### config.mk
export PLATFORM = asap7
export DESIGN_NAME = player_move
export DESIGN_NICKNAME = d
export VERILOG_FILES = /design/src/rtl/overcooked_pkg.sv /design/src/rtl/player_move_rise_edge.sv /design/src/rtl/player_move.sv
export SDC_FILE = /design/constraint.sdc
export NUM_CORES = 1
export LEC_CHECK = 0
export BUFFER_PORTS_ARGS = -buffer_cell BUFx4_ASAP7_75t_R
export CORE_AREA = 2 2 12.9 13.1
export CORNER = BC
export CTS_BUF_LIST = BUFx4_ASAP7_75t_R
export CTS_CLUSTER_DIAMETER = 25
export CTS_CLUSTER_SIZE = 20
export DETAILED_ROUTE_END_ITERATION = 7
export DIE_AREA = 0 0 14.9 15.1
export GPL_TIMING_DRIVEN = 0
export HOLD_SLACK_MARGIN = 6.0
export PLACE_DENSITY = 0.87
export SLEW_MARGIN = 20
export SYNTH_ARGS = -nofsm -noshare
export SYNTH_HDL_FRONTEND = slang
export SYNTH_HIERARCHICAL = 1
export SYNTH_MINIMUM_KEEP_SIZE = 0
export SYNTH_SLANG_ARGS = --single-unit
export TNS_END_PERCENT = 1
### constraint.sdc
# times in ps, capacitances in fF
create_clock -name clock_in -period 280 [get_ports clock_in]
set_clock_uncertainty 5 [all_clocks]
set_input_delay 14 -clock clock_in [delete_from_list [all_inputs] [get_ports clock_in]]
set_output_delay 14 -clock clock_in [all_outputs]
set_load 0.5 [all_outputs]
### src/rtl/overcooked_pkg.sv
// Shared arena geometry and player enums for game logic, renderer and player_move.
package overcooked_pkg;

  localparam int unsigned TILE_PX = 32;
  localparam int unsigned GRID_W  = 13;
  localparam int unsigned GRID_H  = 8;

  typedef enum logic [1:0] {
    UP    = 2'd0,
    DOWN  = 2'd1,
    LEFT  = 2'd2,
    RIGHT = 2'd3
  } dir_t;

  typedef enum logic [1:0] {
    IDLE = 2'd0,
    WALK = 2'd1,
    CHOP = 2'd2
  } act_t;

endpackage

### src/rtl/player_move_rise_edge.sv
// Rising-edge detector evaluated only on frame ticks: compares a level
// against its value at the previous tick.
module rise_edge (
  input  logic clk_i,
  input  logic rst_ni,
  input  logic tick_i,
  input  logic level_i,
  output logic rise_o
);

  logic prev_q;

  // Remember the level seen at the most recent tick
  always_ff @(posedge clk_i or negedge rst_ni) begin
    if (!rst_ni) begin
      prev_q <= 1'b0;
    end else if (tick_i) begin
      prev_q <= level_i;
    end
  end

  assign rise_o = tick_i & level_i & ~prev_q;

endmodule

### src/rtl/player_move.sv
// Player movement / chop controller. One instance per player.
// Steps once per frame tick, checking each step against the tile map via a
// one-cycle query handshake. Optional macro PLAYER_MOVE_SPRINT_EN adds
// sprint_in, which doubles the step while high.
module player_move #(
  parameter int unsigned TILE_PX     = overcooked_pkg::TILE_PX,
  parameter int unsigned GRID_W      = overcooked_pkg::GRID_W,
  parameter int unsigned GRID_H      = overcooked_pkg::GRID_H,
  parameter int unsigned STEP_PX     = 2,
  parameter int unsigned CHOP_FRAMES = 60,
  parameter int unsigned START_X     = 32,
  parameter int unsigned START_Y     = 32
) (
  input  logic       clock_in,
  input  logic       reset_in_n,
  input  logic       frame_tick_in,
  input  logic       up_in,
  input  logic       down_in,
  input  logic       left_in,
  input  logic       right_in,
  input  logic       chop_in,
  input  logic       carry_in,
`ifdef PLAYER_MOVE_SPRINT_EN
  input  logic       sprint_in,
`endif
  output logic       query_valid_out,
  output logic [3:0] query_col_out,
  output logic [2:0] query_row_out,
  input  logic       tile_blocked_in,
  output logic [8:0] player_loc_x,
  output logic [8:0] player_loc_y,
  output logic [1:0] player_direction,
  output logic [3:0] player_state,
  output logic       chop_done_out
);

  typedef enum logic [1:0] {S_IDLE, S_QUERY, S_WAIT, S_CHOP} fsm_t;

  localparam int unsigned TILE_SH  = $clog2(TILE_PX);
  localparam int unsigned CNT_W    = $clog2(CHOP_FRAMES + 1);
  localparam logic [9:0]  MAX_X10  = 10'((GRID_W - 1) * TILE_PX);
  localparam logic [9:0]  MAX_Y10  = 10'((GRID_H - 1) * TILE_PX);
  localparam logic [9:0]  HALF10   = 10'(TILE_PX / 2);
  localparam logic [9:0]  TILE_M1  = 10'(TILE_PX - 1);
  localparam logic [CNT_W-1:0] CNT_LAST = CNT_W'(CHOP_FRAMES - 1);

  fsm_t                 state_q, state_d;
  logic [8:0]           x_q, x_d, y_q, y_d;
  logic [8:0]           cx_q, cx_d, cy_q, cy_d;
  overcooked_pkg::dir_t dir_q, dir_d;
  overcooked_pkg::act_t act_q, act_d;
  logic [3:0]           col_q, col_d;
  logic [2:0]           row_q, row_d;
  logic [CNT_W-1:0]     cnt_q, cnt_d;
  logic                 qv_q, done_q, done_d, carry_q;

  logic                 chop_rise, dir_held, cand_moves;
  logic [9:0]           step_w, xw, yw, cand_x, cand_y, lead_col, lead_row;
  overcooked_pkg::dir_t cand_dir;

  rise_edge u_chop_edge (
    .clk_i   (clock_in),
    .rst_ni  (reset_in_n),
    .tick_i  (frame_tick_in),
    .level_i (chop_in),
    .rise_o  (chop_rise)
  );

  assign dir_held = up_in | down_in | left_in | right_in;

  // Clamped candidate for the highest-priority held direction and the tile
  // under its leading edge
  always_comb begin
    step_w = 10'(STEP_PX);
`ifdef PLAYER_MOVE_SPRINT_EN
    if (sprint_in) step_w = 10'(2 * STEP_PX);
`endif
    xw       = {1'b0, x_q};
    yw       = {1'b0, y_q};
    cand_x   = xw;
    cand_y   = yw;
    cand_dir = dir_q;
    lead_col = '0;
    lead_row = '0;
    if (up_in) begin
      cand_dir = overcooked_pkg::UP;
      cand_y   = (yw < step_w) ? '0 : yw - step_w;
      lead_row = cand_y;
      lead_col = xw + HALF10;
    end else if (down_in) begin
      cand_dir = overcooked_pkg::DOWN;
      cand_y   = (yw + step_w > MAX_Y10) ? MAX_Y10 : yw + step_w;
      lead_row = cand_y + TILE_M1;
      lead_col = xw + HALF10;
    end else if (left_in) begin
      cand_dir = overcooked_pkg::LEFT;
      cand_x   = (xw < step_w) ? '0 : xw - step_w;
      lead_col = cand_x;
      lead_row = yw + HALF10;
    end else if (right_in) begin
      cand_dir = overcooked_pkg::RIGHT;
      cand_x   = (xw + step_w > MAX_X10) ? MAX_X10 : xw + step_w;
      lead_col = cand_x + TILE_M1;
      lead_row = yw + HALF10;
    end
    cand_moves = (cand_x != xw) || (cand_y != yw);
  end

  // Next-state logic for movement, tile query and chop progress
  always_comb begin
    state_d = state_q;
    x_d     = x_q;
    y_d     = y_q;
    cx_d    = cx_q;
    cy_d    = cy_q;
    dir_d   = dir_q;
    col_d   = col_q;
    row_d   = row_q;
    cnt_d   = cnt_q;
    done_d  = 1'b0;
    unique case (state_q)
      S_IDLE: begin
        if (frame_tick_in) begin
          if (chop_rise) begin
            state_d = S_CHOP;
            cnt_d   = '0;
          end else if (dir_held) begin
            dir_d = cand_dir;
            if (cand_moves) begin
              cx_d    = cand_x[8:0];
              cy_d    = cand_y[8:0];
              col_d   = 4'(lead_col >> TILE_SH);
              row_d   = 3'(lead_row >> TILE_SH);
              state_d = S_QUERY;
            end
          end
        end
      end
      S_QUERY: state_d = S_WAIT;
      S_WAIT: begin
        if (!tile_blocked_in) begin
          x_d = cx_q;
          y_d = cy_q;
        end
        state_d = S_IDLE;
      end
      S_CHOP: begin
        if (!chop_in) begin
          state_d = S_IDLE;
          cnt_d   = '0;
        end else if (frame_tick_in) begin
          if (cnt_q == CNT_LAST) begin
            state_d = S_IDLE;
            cnt_d   = '0;
            done_d  = 1'b1;
          end else begin
            cnt_d = cnt_q + 1'b1;
          end
        end
      end
      default: state_d = S_IDLE;
    endcase

    if (state_d == S_CHOP)      act_d = overcooked_pkg::CHOP;
    else if (state_d != S_IDLE) act_d = overcooked_pkg::WALK;
    else if (dir_held)          act_d = overcooked_pkg::WALK;
    else                        act_d = overcooked_pkg::IDLE;
  end

  // State and output registers
  always_ff @(posedge clock_in or negedge reset_in_n) begin
    if (!reset_in_n) begin
      state_q <= S_IDLE;
      x_q     <= 9'(START_X);
      y_q     <= 9'(START_Y);
      cx_q    <= 9'(START_X);
      cy_q    <= 9'(START_Y);
      dir_q   <= overcooked_pkg::DOWN;
      act_q   <= overcooked_pkg::IDLE;
      col_q   <= '0;
      row_q   <= '0;
      cnt_q   <= '0;
      qv_q    <= 1'b0;
      done_q  <= 1'b0;
      carry_q <= 1'b0;
    end else begin
      state_q <= state_d;
      x_q     <= x_d;
      y_q     <= y_d;
      cx_q    <= cx_d;
      cy_q    <= cy_d;
      dir_q   <= dir_d;
      act_q   <= act_d;
      col_q   <= col_d;
      row_q   <= row_d;
      cnt_q   <= cnt_d;
      qv_q    <= (state_d == S_QUERY);
      done_q  <= done_d;
      carry_q <= carry_in;
    end
  end

  assign query_valid_out  = qv_q;
  assign query_col_out    = col_q;
  assign query_row_out    = row_q;
  assign player_loc_x     = x_q;
  assign player_loc_y     = y_q;
  assign player_direction = dir_q;
  assign player_state     = {1'b0, carry_q, act_q};
  assign chop_done_out    = done_q;

endmodule

==> Word-level counts from Yosys, hierarchy flattened <==
Cells that the tools add are included.
{ "word_totals": {"out_inout_bits": 33, "wordCells": 98, "register_bits": 59, "input_bits": 10} }
{ "classes": {"n_mux": 43, "n_addsub": 9, "reduce_logical": 9, "eq_ne": 11, "magnitude_cmp": 4, "bitwise": 8} }
{ "ops": {"columns": ["operator", "n"], "rows": [
  ["two-way mux 10 bit", 10],
  ["two-way mux 9 bit", 4],
  ["two-way mux 8 bit", 4],
  ["two-way mux 6 bit", 5],
  ["two-way mux 2 bit", 12],
  ["adder 9 x 2 -> 10 bit (second input constant)", 2],
  ["inequality test 10 x 9 -> 1 bit", 2],
  ["subtractor 9 x 2 -> 10 bit (second input constant)", 2],
  ["adder 9 x 5 -> 9 bit (second input constant)", 2],
  ["less-than comparator 9 x 2 -> 1 bit (second input constant)", 2],
  ["adder 8 x 5 -> 8 bit (second input constant)", 2],
  ["one-hot mux 6 bit (2 select lines)", 1],
  ["greater-than comparator 10 x 8 -> 1 bit (second input constant)", 1],
  ["greater-than comparator 10 x 9 -> 1 bit (second input constant)", 1],
  ["AND reduction 5 bit", 2],
  ["one-hot mux 2 bit (4 select lines)", 1],
  ["adder 6 x 1 -> 6 bit (second input constant)", 1],
  ["== test 2 bit (second input constant)", 3],
  ["== test 6 bit (second input constant)", 1],
  ["two-way mux 1 bit", 6],
  ["== test 2 x 1 -> 1 bit (second input constant)", 2],
  ["inequality test 2 bit (second input constant)", 2],
  ["AND reduction 4 bit", 1],
  ["nonzero test 2 bit", 2],
  ["other kinds (8)", 13]
]} }

==> Depth between registers and ports, before layout <==
Gate-level depths: netlist of run 1.
{ "depth": {"depth_word": 17, "depth_mapped": 12, "mapped_depth_nobuf": 8} }

==> By module <==
Netlist of run 1, hierarchy kept.
{ "modules_own_cells": {"columns": ["module", "cells_per_inst", "instances", "area_each_um2", "seq_area_each_um2"], "rows": [
  ["player_move", 488, 1, 63.962, 21.987],
  ["rise_edge", 5, 1, 0.700, 0.379]
]} }

==> Worst setup path before layout of run 1 <==
Ideal clock, no wire load.
{ "synth_path": {"kind": "register to register", "from": "register y_q[4], in the netlist player_loc_y[4]", "to": "register cx_q[2]", "setup_time_ps": 14.7, "stages_incl_launch_ff": 13, "arrival_time_ps": 296.8, "t_required_ps": 260.3, "slack_ps": -36.5, "n_path_buf": 4, "cell_sequence": "DFFASRHQNx1 BUFx4f OR5x1 OA211x2 BUFx6f AND2x2 AO222x2 AO21x1 AOI211x1 AO21x1 BUFx6f BUFx12f AO22x2"} }
{ "synth_between": {"elab_chain_cells": 8} }
{ "synth_rtl": {"columns": ["item", "line", "text"], "rows": [
  ["start, declared", "player_move.sv:48", "logic [8:0] x_q, x_d, y_q, y_d;"],
  ["start signal, assigned", "player_move.sv:175", "y_q <= 9'(START_Y);"],
  ["start signal, assigned", "player_move.sv:189", "y_q <= y_d;"],
  ["adder 9 x 2 -> 10 bit", "player_move.sv:92", "cand_y = (yw + step_w > MAX_Y10) ? MAX_Y10 : yw + step_w;"],
  ["greater-than comparator 10 x 8 -> 1 bit", "player_move.sv:92", null],
  ["two-way mux 10 bit", "player_move.sv:92", null],
  ["two-way mux 10 bit", "player_move.sv:90", "end else if (down_in) begin"],
  ["two-way mux 10 bit", "player_move.sv:85", "if (up_in) begin"],
  ["inequality test 10 x 9 -> 1 bit *", "player_move.sv:106", "cand_moves = (cand_x != xw) || (cand_y != yw);"],
  ["logical OR 1 bit *", "player_move.sv:106", null],
  ["AND reduction 5 bit (no source line) *", null, null],
  ["end signal, assigned", "player_move.sv:176", "cx_q <= 9'(START_X);"],
  ["end, declared", "player_move.sv:49", "logic [8:0] cx_q, cx_d, cy_q, cy_d;"]
]} }
Every way passes the cells marked *; elsewhere a longest branch is shown, timed or not.
A chain may end at the register's enable or synchronous reset.

==> Worst setup path in the final report of run 1 <==
{ "layout_path": {"from": "register x_q[2], in the netlist player_loc_x[2]", "to": "register cy_q[1]"} }
{ "layout_between": {"elab_chain_cells": 10} }
{ "layout_rtl": {"columns": ["item", "line", "text"], "rows": [
  ["start, declared", "player_move.sv:48", null],
  ["start signal, assigned", "player_move.sv:174", "x_q <= 9'(START_X);"],
  ["adder 9 x 2 -> 10 bit", "player_move.sv:102", "cand_x = (xw + step_w > MAX_X10) ? MAX_X10 : xw + step_w;"],
  ["greater-than comparator 10 x 9 -> 1 bit", "player_move.sv:102", null],
  ["two-way mux 10 bit", "player_move.sv:102", null],
  ["two-way mux 10 bit", "player_move.sv:100", "end else if (right_in) begin"],
  ["two-way mux 10 bit", "player_move.sv:95", "end else if (left_in) begin"],
  ["two-way mux 10 bit", "player_move.sv:90", null],
  ["two-way mux 10 bit", "player_move.sv:85", null],
  ["inequality test 10 x 9 -> 1 bit *", "player_move.sv:106", null],
  ["logical OR 1 bit *", "player_move.sv:106", null],
  ["AND reduction 5 bit (no source line) *", null, null],
  ["end signal, assigned", "player_move.sv:177", "cy_q <= 9'(START_Y);"],
  ["end signal, assigned", "player_move.sv:191", "cy_q <= cy_d;"],
  ["end, declared", "player_move.sv:49", null]
]} }
Marks and branches as above.

==> metrics.md, run 1 <==
| Metric | Value |
|---|---|
| Vias in the first global route | 4,787 |
| Critical path arrival | roughly 340 ps |
| DPL Wire Length | between 1 and 1.5 mm |
| Commonest register cell after synthesis | DFFASRHQNx1 |
| M2 Use GR | 0.1949 |
| Final Worst Setup Slack | -34.98 ps |
| Most frequent cells after synthesis | DFFASRHQNx1 (59), INVx1 (56), NAND2x1 (36) |
| Leading area contributor after synthesis | DFFASRHQNx1 |
| DRT Pass-1 Iters | 4 |
| First-pass GRT wire length | 2.565 mm |
| Post-Synthesis Cells | between 400 and 500 |
| Htree depth | 3 |
| CTS tree | done |
| M4 usage | 0.02420 |
| Most common cell in the netlist | DFFASRHQNx1 |
| 1st-iter DRT viols | 136 |
| Internal power | approximately 1.4 mW |
| Clock buffer depth | 2 |
| Min cycle time layout | ~310 ps |
| Top-Level Pins | between 40 and 50 |
| Die ar. | roughly 220 um2 |
| Seq pwr share | 0.255 |
| Crit start category | flop |
| GRT Overall Usage | 0.08686 |
| Tcrit/Tclk final | 1.125 |
| Worst-skew pair later-pin latency | between 40 and 50 ps |
| Largest net degree at the start of global routing | 55 |
| Clk slew on worst S/H paths | roughly 16 ps |
| N_diodes | 0 |
| DRC | 0 |
| Net switching power | around 940 uW |
| Via count | around 5,600 |
| Layout area overhead | 23.50% |
| Slew headroom | 0.4336 |
| M3 Use GR | 0.1816 |
| Seq cells post-synth | a little under 60 |
| Port buffer count | 38 |
| Via density | approximately 7.6 |
| Post-synthesis async set-or-reset flop share | 1.000 |
| Share of cells above drive strength 1 | 0.4040 |
| Gr ovfl total | 0 |
| Post-Layout Cell Count | between 700 and 800 |
| Crit end category | flop |
| Post-route ant nets | 0 |
| Gpl congestion | ~0.61 |
| Nets | ~660 |
| Root buffer cell | BUFx4 |
| WL final | between 1.5 and 2 mm |
| Failing checks | setup timing |
| Status | finished with violations |
| # fillers | about 560 |
| Final number of setup-violating endpoints | 27 |
| Max Clk Rate | between 3000 and 4000 MHz |
| Die Wd | around 15 um |
| Peak supply drop | between 10 and 15 mV |
| Unrepaired setup endpoints after global routing | true |
| CP Data Required Time | 308 ps |
| DR WL/cell | around 2.3 um |
| Share of the synthesized area in the top cell type | 0.3459 |
| Syn_area_per_cell | 0.1312 um2 |
| PD cells | 28,960 nW/um2 |
| # clock sinks | between 50 and 60 |
| Max FO, Critical Path | 10 |
| Sw frac | 0.4074 |
| GR peak layer | M2 |
| # Max-Cap Violations | 0 |
| Die height | about 15 um |
| Ys Warns | 33 |
| FP Rows | 40 |
| Sequential cell area | roughly 22 um2 |
| Multi-input logic area | ~37 um2 |
| Comb pwr share | 0.654 |
| Top area cells in the synthesized netlist | DFFASRHQNx1 (35%), OA21x2 (5.1%), NAND2x1 (4.9%) |
| Min-Delay Path Class | in -> reg |
| Pwr Total | 2.313 mW |
| Worst-Margin Slew | approximately 180 ps |
| Cells after DPL | between 600 and 700 |
| Hold slack | ~7.9 ps |
| Clock power share | 0.091 |
| Register area share after synthesis | 0.3459 |
| Final Hold Viols | 0 |
| Synth cell types | between 40 and 50 |
| Kind of critical path | reg -> reg |
| Number of buffers created by CTS | 9 |
| CORE AREA | between 100 and 150 um2 |
| LEAKAGE | 45.43 nW |
| Post-synthesis instance area | around 65 um2 |
| Initial Util | 0.5544 |
| Fin. max-slew vios | 0 |
[logic make-up (layout without fill, tap and decap cells)]
logic type | count (synthesis) | count (layout) | share of synthesized area
AOI/OAI and AO/OA | 165 | 165 | 0.3010
DFF | 59 | 59 | 0.3459
buffers and inverters | 98 | 199 | 0.09312
other | 3 | 60 | 0.002029
adders and majority gates | 1 | 1 | 0.002029
and+or+nand+nor | 155 | 155 | 0.2262
xor gates and xnor gates | 12 | 12 | 0.02976
[area by class of cell]
type | count | share of cell area
multi-input cells | 333 | 0.4588
repair buffers | 87 | 0.1028
plain buffers | 41 | 0.04875
flip-flops and latches | 59 | 0.2801
clock buffers | 9 | 0.01150
clock inverters | 6 | 0.005112
inverters | 56 | 0.03086
well taps | 80 | 0.02921
tie cells | 60 | 0.03286
[repair_timing]
action | in CTS | in global routing
hold endpoints to repair | 66 | 0
endpoints found under the setup margin | 27 | 27
hold buffers | 15 | 0
setup buffers | 21 | 12
resized for setup | 17 | 7
pin swaps | 14 | 15
gates cloned | 1 | 0
[power by group through the flow]
stage               Combinational [mW]  Sequential [mW]  Clock, mW
finish                            1.51            0.590      0.211
global route                      1.56            0.596      0.226
CTS                               1.42            0.587      0.214
detailed placement                1.31            0.595          0
floorplan                         1.05            0.583          0
global placement                  1.29            0.594          0
[worst max-delay path, cell delays in order, from the launching register on]
cell,delay (ps)
DFFASRHQNx1,52
BUFx6f,22
XOR2x2,26
AND4x1,24
OR3x1,20
OR2x2,17
AND5x1,31
AND5x2,35
AO21x1,19
BUFx6f,16
BUFx3,13
AO32x1,17
[per-stage QoR]
stage / cell area (um2) / utilization / TNS [ps] / worst slack, ps
finish: 79.85 / 0.6846 / -805.8 / -34.98
global route: 79.85 / 0.6846 / -875.9 / -35.28
global placement: 73.44 / 0.6296 / -978.0 / -45.24
floorplan: 67.23 / - / -485.3 / -26.98
detailed placement: 73.44 / 0.6296 / -1017 / -47.77
CTS: 78.44 / 0.6725 / -685.3 / -28.32
[routing by layer]
layer  part of all wire  wire (um)  vias up
M5                0.031         52        8
M1                    -          -     1997
M7               0.0018          3        -
M3                 0.51        848      521
M4                 0.14        226       81
M2                 0.32        529     2975
M6               0.0012          2        4
[worst paths after layout]
check	startpoint	to	slack, ps	cells after the start
max in group asynchronous	reset_in_n	player_loc_x[7]$_DFFE_PN0P_	187	5
hold reg to reg	query_row_out[2]$_DFFE_PN0P_	query_row_out[2]$_DFFE_PN0P_	35	1
setup / recovery	player_loc_x[2]$_DFFE_PN0P_	cy_q[1]$_DFFE_PN0P_	-35	11
setup reg to reg	player_loc_x[2]$_DFFE_PN0P_	cy_q[1]$_DFFE_PN0P_	-35	11
hold / removal	right_in	act_q[0]$_DFF_PN0_	8	4
min in group asynchronous	reset_in_n	player_loc_x[5]$_DFFE_PN1P_	12	5
[layout by cell type, fill, tap and decap left out, drive strengths merged, types with 2 or more instances in the layout]
cell       Yosys  final
TIEHI          2     59
INV           56     62
BUF           42    137
AOI22         15     15
DFFASRHQN     59     59
OR4            7      7
NAND3          3      3
OAI21         14     14
OR5            3      3
AND2          18     18
OR3           17     17
OA211         23     23
NOR2          12     12
OA22           2      2
AO221          8      8
OA21          32     32
AOI211         6      6
AOI21         13     13
AO21          33     33
AOI221         2      2
NAND2         37     37
AND5           6      6
AO32           6      6
XNOR2          9      9
AND4          12     12
AO22           8      8
XOR2           3      3
AND3          26     26
OR2           13     13
[sequential cells by signal, indices dropped and copies added (netlist names)]
register	cells
query_row_out	3
u_chop_edge/prev_q	1
cy_q	9
player_direction	2
query_col_out	4
cx_q	9
cnt_q	6
player_loc_x	9
carry_q	1
state_q	2
player_loc_y	9
act_q	2
query_valid_out	1
chop_done_out	1
Note: power is estimated with default switching activity, not from simulation.
==> run 2: changes to the inputs <==
--- a/config.mk
+++ b/config.mk
@@ -16,6 +16,7 @@
 export GPL_TIMING_DRIVEN = 0
 export HOLD_SLACK_MARGIN = 6.0
 export PLACE_DENSITY = 0.87
+export REMOVE_ABC_BUFFERS = 1
 export SLEW_MARGIN = 20
 export SYNTH_ARGS = -nofsm -noshare
 export SYNTH_HDL_FRONTEND = slang
==> run 2 against run 1 <==
Net effect: the flow still finishes with violations (setup timing); first-iteration DRC count grew 49%; clock-buffer cell count up 1; final cell count fell by 0.96%; non-clock buffer count decreased by 13; sequential power up 5.6%; register-to-register slack improved by 10 ps; critical path depth down 1; worst hold slack improved by 0.51 ps; largest cell class unchanged.
==> metrics.md, run 2 (synthesis gave the netlist of run 1 again) <==
| Metric | Value |
|---|---|
| Share of cells above drive strength 1 | 0.4006 |
| GRT Overall Usage | 0.08657 |
| Crit end category | flop |
| First-pass GRT wire length | 2.576 mm |
| Port buffer count | 41 |
| CP delay by family, top | compound AO/OA/AOI/OAI gates |
| Worst hold path depth | 4 |
| DRT Pass-1 Iters | 4 |
| Slew headroom | 0.3772 |
| Max FO, Critical Path | 6 |
| PD cells | 28,920 nW/um2 |
| Final Worst Setup Slack | -24.72 ps |
| Hold_sp | frame_tick_in |
| Critical path arrival | about 330 ps |
| Die ar. | between 200 and 250 um2 |
| Gpl congestion | 0.5796 |
| CP Data Required Time | between 300 and 400 ps |
| Placed inst area | roughly 70 um2 |
| Clk slew on worst S/H paths | approximately 16 ps |
| Hold slack | 8.405 ps |
| # clock sinks | slightly below 60 |
| FF-to-FF setup slack | -25 ps |
| Htree depth | 3 |
| Worst-Margin Slew | approximately 200 ps |
| LEAKAGE | 44.23 nW |
| Nets | between 600 and 700 |
| Die height | 15.10 um |
| Layout area overhead | 22.32% |
| Min-Delay Path Class | in -> reg |
| Most frequent cells in the layout | DFFASRHQNx1 (59), TIEHIx1 (59), INVx1 (55), BUFx3 (53), BUFx4 (51) |
| FP Rows | 40 |
| Final Hold Viols | 0 |
| Crit start category | flop |
| Die Wd | 14.90 um |
| Root buffer cell | BUFx4 |
| Gr ovfl total | 0 |
| Via count | between 5,000 and 6,000 |
| Critical R2R Launch | player_loc_x[3]$_DFFE_PN0P_ |
| Peak supply drop | around 12 mV |
| Vias in the first global route | around 5,000 |
| Tcrit/Tclk final | 1.088 |
| CORE AREA | roughly 120 um2 |
| WL final | between 1.5 and 2 mm |
| Worst-skew pair later-pin latency | approximately 47 ps |
| Post-route ant nets | 0 |
| Min cycle time layout | a little over 300 ps |
| Hold endpoint | u_chop_edge/prev_q$_DFFE_PN0P_ |
| Post-route cell area | 79.10 um2 |
| Initial Util | 0.5544 |
| Max Clk Rate | 3282 MHz |
| Status | finished with violations |
| # Max-Cap Violations | 0 |
| Buf/Inv on CP | 2 |
| Unrepaired setup endpoints after global routing | true |
| Via density | 7.843 |
| Top-Level Pins | between 40 and 50 |
| Kind of critical path | reg -> reg |
| Clock buffer depth | 2 |
| CP Cell Sequence | BUFx3 -> AND5x2 -> OA211x2 -> OAI21x1 -> OA211x2 -> OR5x1 -> AOI211x1 -> BUFx3 -> NAND2x2 -> AOI22x1 |
| Largest net degree at the start of global routing | 55 |
| Worst R2R Path Depth | 10 |
| 1st-iter DRT viols | between 200 and 250 |
| N_diodes | 0 |
| Number of buffers created by CTS | 9 |
| DPL Wire Length | slightly below 1 mm |
| # fillers | ~540 |
| CP peak stage delay | roughly 50 ps |
| DRC | 0 |
| DR WL/cell | ~2.3 um |
| Final number of setup-violating endpoints | 27 |
| Reg-to-reg endpoint | cx_q[1]$_DFFE_PN0P_ |
| CTS tree | done |
| Fin. max-slew vios | 0 |
| Critical-path top delay cell | DFFASRHQNx1 |
| Failing checks | setup timing |
-- run 2: cell types whose count changed in the layout (fill, tap and decap cells not counted), moves of 2 or more --
cell / delta
BUFx4f: -2
BUFx3: +18
OR3x1: -2
BUFx4: +4
INVx4: -2
INVx3: +2
NAND2x2: +4
AO21x2: +3
BUFx2: -24
BUFx6f: -8
OR3x2: +2
-- run 2: per-layer routing --
| layer | vias up | routed length (um) | global-route usage |
|---|---|---|---|
| M1 | 1989 | - | - |
| M6 | 2 | 3 | 0 |
| M4 | 101 | 243 | 0.02557 |
| M7 | - | 1 | 0.002293 |
| M3 | 600 | 797 | 0.1741 |
| M2 | 2980 | 520 | 0.1884 |
| M5 | 6 | 69 | 0.03233 |
-- run 2: final cells by class --
| class | count | area (um2) | share of cell area |
|---|---|---|---|
| Clock inverter | 6 | 0.3791 | 0.004793 |
| Tap cell | 80 | 2.333 | 0.02949 |
| Tie cell | 60 | 2.624 | 0.03318 |
| Timing Repair Buffer | 115 | 10.77 | 0.1362 |
| Inverter | 56 | 2.464 | 0.03115 |
| Multi-Input combinational cell | 338 | 37.14 | 0.4695 |
| Clock buffer | 10 | 1.021 | 0.01290 |
| Sequential cell | 59 | 22.37 | 0.2828 |
-- run 2: timing repair --
action | in CTS | in global routing
endpoints found under the setup margin | 27 | 27
setup buffers | 55 | 1
hold buffers | 16 | 0
resized for setup | 14 | 2
endpoints found under the hold margin | 67 | 0
pin swaps | 38 | 10
gates cloned | 5 | 0
-- run 2: worst reg2reg max path, delay by kind of cell, from the launching register on --
family | cells | stage delay, ps
buffers and inverters | 2 | 44
and+or+nand+nor | 3 | 81
DFF | 1 | 49
AOI/OAI and AO/OA | 5 | 110
-- run 2: how the worst max path moves through the flow --
stage          slack (ps)  cells after the start                  end                   startpoint
2_1_floorplan        -103                      8  cx_q[0]$_DFFE_PN0P_  player_loc_y[1]$_DFFE_PN0P_
3_3_place_gp         -142                      8  cy_q[1]$_DFFE_PN0P_  player_loc_y[1]$_DFFE_PN0P_
3_5_place_dp         -145                      8  cy_q[1]$_DFFE_PN0P_  player_loc_y[1]$_DFFE_PN0P_
4_1_cts               -18                      9  cy_q[1]$_DFFE_PN0P_  player_loc_y[1]$_DFFE_PN0P_
5_1_grt               -27                     10  cy_q[2]$_DFFE_PN0P_  player_loc_x[2]$_DFFE_PN0P_
6_report              -25                     10  cx_q[1]$_DFFE_PN0P_  player_loc_x[3]$_DFFE_PN0P_
-- run 2: where the power goes --
group | switching (mW) | internal (mW)
sequential | 0.127 | 0.496
combinational | 0.689 | 0.759
clock | 0.124 | 0.0928
-- run 2: through the flow --
| stage | utilization | TNS [ps] | total power [mW] | setup slack (ps) | instances |
|---|---|---|---|---|---|
| floorplan | - | -2267 | 1.539 | -103.4 | 508 |
| global placement | 0.6010 | -3239 | 1.783 | -141.7 | 629 |
| detailed placement | 0.6010 | -3321 | 1.804 | -144.6 | 629 |
| CTS | 0.6741 | -411.2 | 2.257 | -17.68 | 721 |
| global route | 0.6781 | -634.0 | 2.352 | -27.39 | 724 |
| finish | 0.6781 | -601.2 | 2.288 | -24.72 | 724 |
==> run 3: changes to the inputs <==
--- a/config.mk
+++ b/config.mk
@@ -8,16 +8,15 @@
 export BUFFER_PORTS_ARGS = -buffer_cell BUFx4_ASAP7_75t_R
 export CORE_AREA = 2 2 12.9 13.1
 export CORNER = BC
-export CTS_BUF_LIST = BUFx4_ASAP7_75t_R
+export CTS_BUF_LIST = BUFx8_ASAP7_75t_R
 export CTS_CLUSTER_DIAMETER = 25
 export CTS_CLUSTER_SIZE = 20
 export DETAILED_ROUTE_END_ITERATION = 7
 export DIE_AREA = 0 0 14.9 15.1
 export GPL_TIMING_DRIVEN = 0
-export HOLD_SLACK_MARGIN = 6.0
+export HOLD_SLACK_MARGIN = 10.0
 export PLACE_DENSITY = 0.87
 export REMOVE_ABC_BUFFERS = 1
-export SLEW_MARGIN = 20
 export SYNTH_ARGS = -nofsm -noshare
 export SYNTH_HDL_FRONTEND = slang
 export SYNTH_HIERARCHICAL = 1
==> run 3 against run 2 <==
Net effect: the flow still finishes with violations (setup timing); total power is 4.9% higher; die area did not move; wire length up 2.8%; sequential share of layout area decreased by 0.40 points; combinational power grew 3%; non-clock buffer count up 3; final cell count grew 0.41%; via count rose by 0.32%; largest cell class unchanged; highest routed layer is now M6.
==> metrics.md, run 3 (synthesis gave the netlist of run 1 again) <==
| Metric | Value |
|---|---|
| Reg-to-reg endpoint | cx_q[7]$_DFFE_PN0P_ |
| Pwr Total | 2.399 mW |
| Crit start category | flop |
| Via density | ~7.8 |
| Pre-CTS setup slack | -144.6 ps |
| Htree depth | 3 |
| WL final | 1.680 mm |
| Fin. max-slew vios | 0 |
| Final Worst Setup Slack | -18.69 ps |
| First-pass GRT wire length | 2.595 mm |
| FF-to-FF setup slack | -19 ps |
| 1st-iter DRT viols | between 100 and 150 |
| FP Rows | 40 |
| # clock sinks | 59 |
| Most frequent cells in the layout | DFFASRHQNx1 (59), TIEHIx1 (59), BUFx3 (58), INVx1 (56), BUFx4 (41) |
| Crit end category | flop |
| Initial Util | 0.5544 |
| Port buffer count | 41 |
| Gr ovfl total | 0 |
| CP Launch Point | player_loc_x[2]$_DFFE_PN0P_ |
| Share of cells above drive strength 1 | 0.4080 |
| DRT Pass-1 Iters | 4 |
| Critical Path Sink | cx_q[7]$_DFFE_PN0P_ |
| Layout area overhead | 24.06% |
| Peak supply drop | 12.68 mV |
| Die ar. | 225.0 um2 |
| Largest net degree at the start of global routing | 55 |
| Worst-Margin Slew | ~250 ps |
| Cells after DPL | around 630 |
| Vias in the first global route | ~5,000 |
| Max Clk Rate | around 3300 MHz |
| # Max-Cap Violations | 0 |
| Critical R2R Launch | player_loc_x[2]$_DFFE_PN0P_ |
| Slew headroom | 0.2047 |
| Failing checks | setup timing |
| Clock buffer depth | 2 |
| Final Hold Viols | 0 |
| Clk slew on worst S/H paths | roughly 11 ps |
| DR WL/cell | 2.311 um |
| DRC | 0 |
| PD cells | 29,900 nW/um2 |
| LEAKAGE | approximately 45 nW |
| Worst-skew pair later-pin latency | 41 ps |
| Post-route ant nets | 0 |
| CORE AREA | approximately 120 um2 |
| Die Wd | around 15 um |
| Min-Delay Path Class | in -> reg |
| Die height | 15.10 um |
| Max FO, Critical Path | 8 |
| Via count | 5,696 |
| Critical path arrival | around 320 ps |
| Root buffer cell | BUFx8 |
| Kind of critical path | reg -> reg |
| Unrepaired setup endpoints after global routing | true |
| Min cycle time layout | roughly 300 ps |
| N_diodes | 0 |
| Hold slack | 13.58 ps |
| DPL Wire Length | 962 um |
| Nets | 652 |
| Tcrit/Tclk final | 1.067 |
| GRT Overall Usage | 0.08711 |
| Gpl congestion | a little under 0.6 |
| Final number of setup-violating endpoints | 27 |
| Top-Level Pins | 43 |
| Post-Layout Cell Count | 727 |
| CTS tree | done |
| Worst R2R Path Depth | 10 |
| CP Data Required Time | 300 ps |
| Number of buffers created by CTS | 9 |
| Status | finished with violations |
## run 3: changes by cell type in the layout (fill, tap and decap cells not counted), sizes merged
cell and change:
BUF +2, INV +1
## run 3: how the worst min path moves through the flow
stage	startpoint	end	slack [ps]	depth (start not counted)
floorplan	reset_in_n	cx_q[5]$_DFFE_PN1P_	-17	0
global placement	carry_in	carry_q$_DFF_PN0_	15	1
detailed placement	carry_in	carry_q$_DFF_PN0_	15	1
CTS	left_in	cx_q[8]$_DFFE_PN0P_	11	4
global route	down_in	player_direction[0]$_DFFE_PN1P_	13	3
finish	left_in	cx_q[8]$_DFFE_PN0P_	14	4
## run 3: power by group
group | switching [mW] | total [mW] | internal, mW
logic | 0.701 | 1.49 | 0.789
registers | 0.127 | 0.624 | 0.497
clock network | 0.131 | 0.284 | 0.153
## run 3: timing repair
item | 4_1_cts | 5_1_grt
resized for setup | 17 | 5
setup buffers | 57 | 7
hold buffers | 13 | 0
pin swaps | 30 | 20
endpoints found under the setup margin | 27 | 27
endpoints found under the hold margin | 60 | 0
gates cloned | 5 | 0
## run 3: per-stage QoR
step / TNS [ps] / utilization / instance area, um2
floorplan: -2267 / - / 63.58
global placement: -3239 / 0.6010 / 70.10
detailed placement: -3321 / 0.6010 / 70.10
CTS: -293.2 / 0.6800 / 79.32
global route: -529.9 / 0.6878 / 80.22
finish: -451.1 / 0.6878 / 80.22
## run 3: critical path, stage by stage, from the launching register on
cell and delay [ps]:
DFFASRHQNx1 50, BUFx3 18, AND4x2 32, XNOR2x2 27, OA21x2 20, NAND3x1 13, AND5x1 30, AND5x2 38
BUFx6f 17, NAND2x2 15, AOI22x1 14
## run 3: routing by layer
layer	track usage	share of wire	wire [um]	vias up
M4	0.02591	0.15	247	81
M3	0.1790	0.50	838	618
M2	0.1873	0.31	523	2999
M7	0.002293	0	0	-
M1	-	-	-	1995
M6	0.001593	0.0018	3	0
M5	0.02876	0.040	67	3
## run 3: cell type report
cell class	count	area, um2
multi-input combinational	338	37.35
fill	531	36.42
sequential	59	22.37
timing repair buffer	118	11.08
tie	60	2.624
inverter	56	2.464
tap	80	2.333
clock buffer	9	1.575
clock inverter	7	0.4228
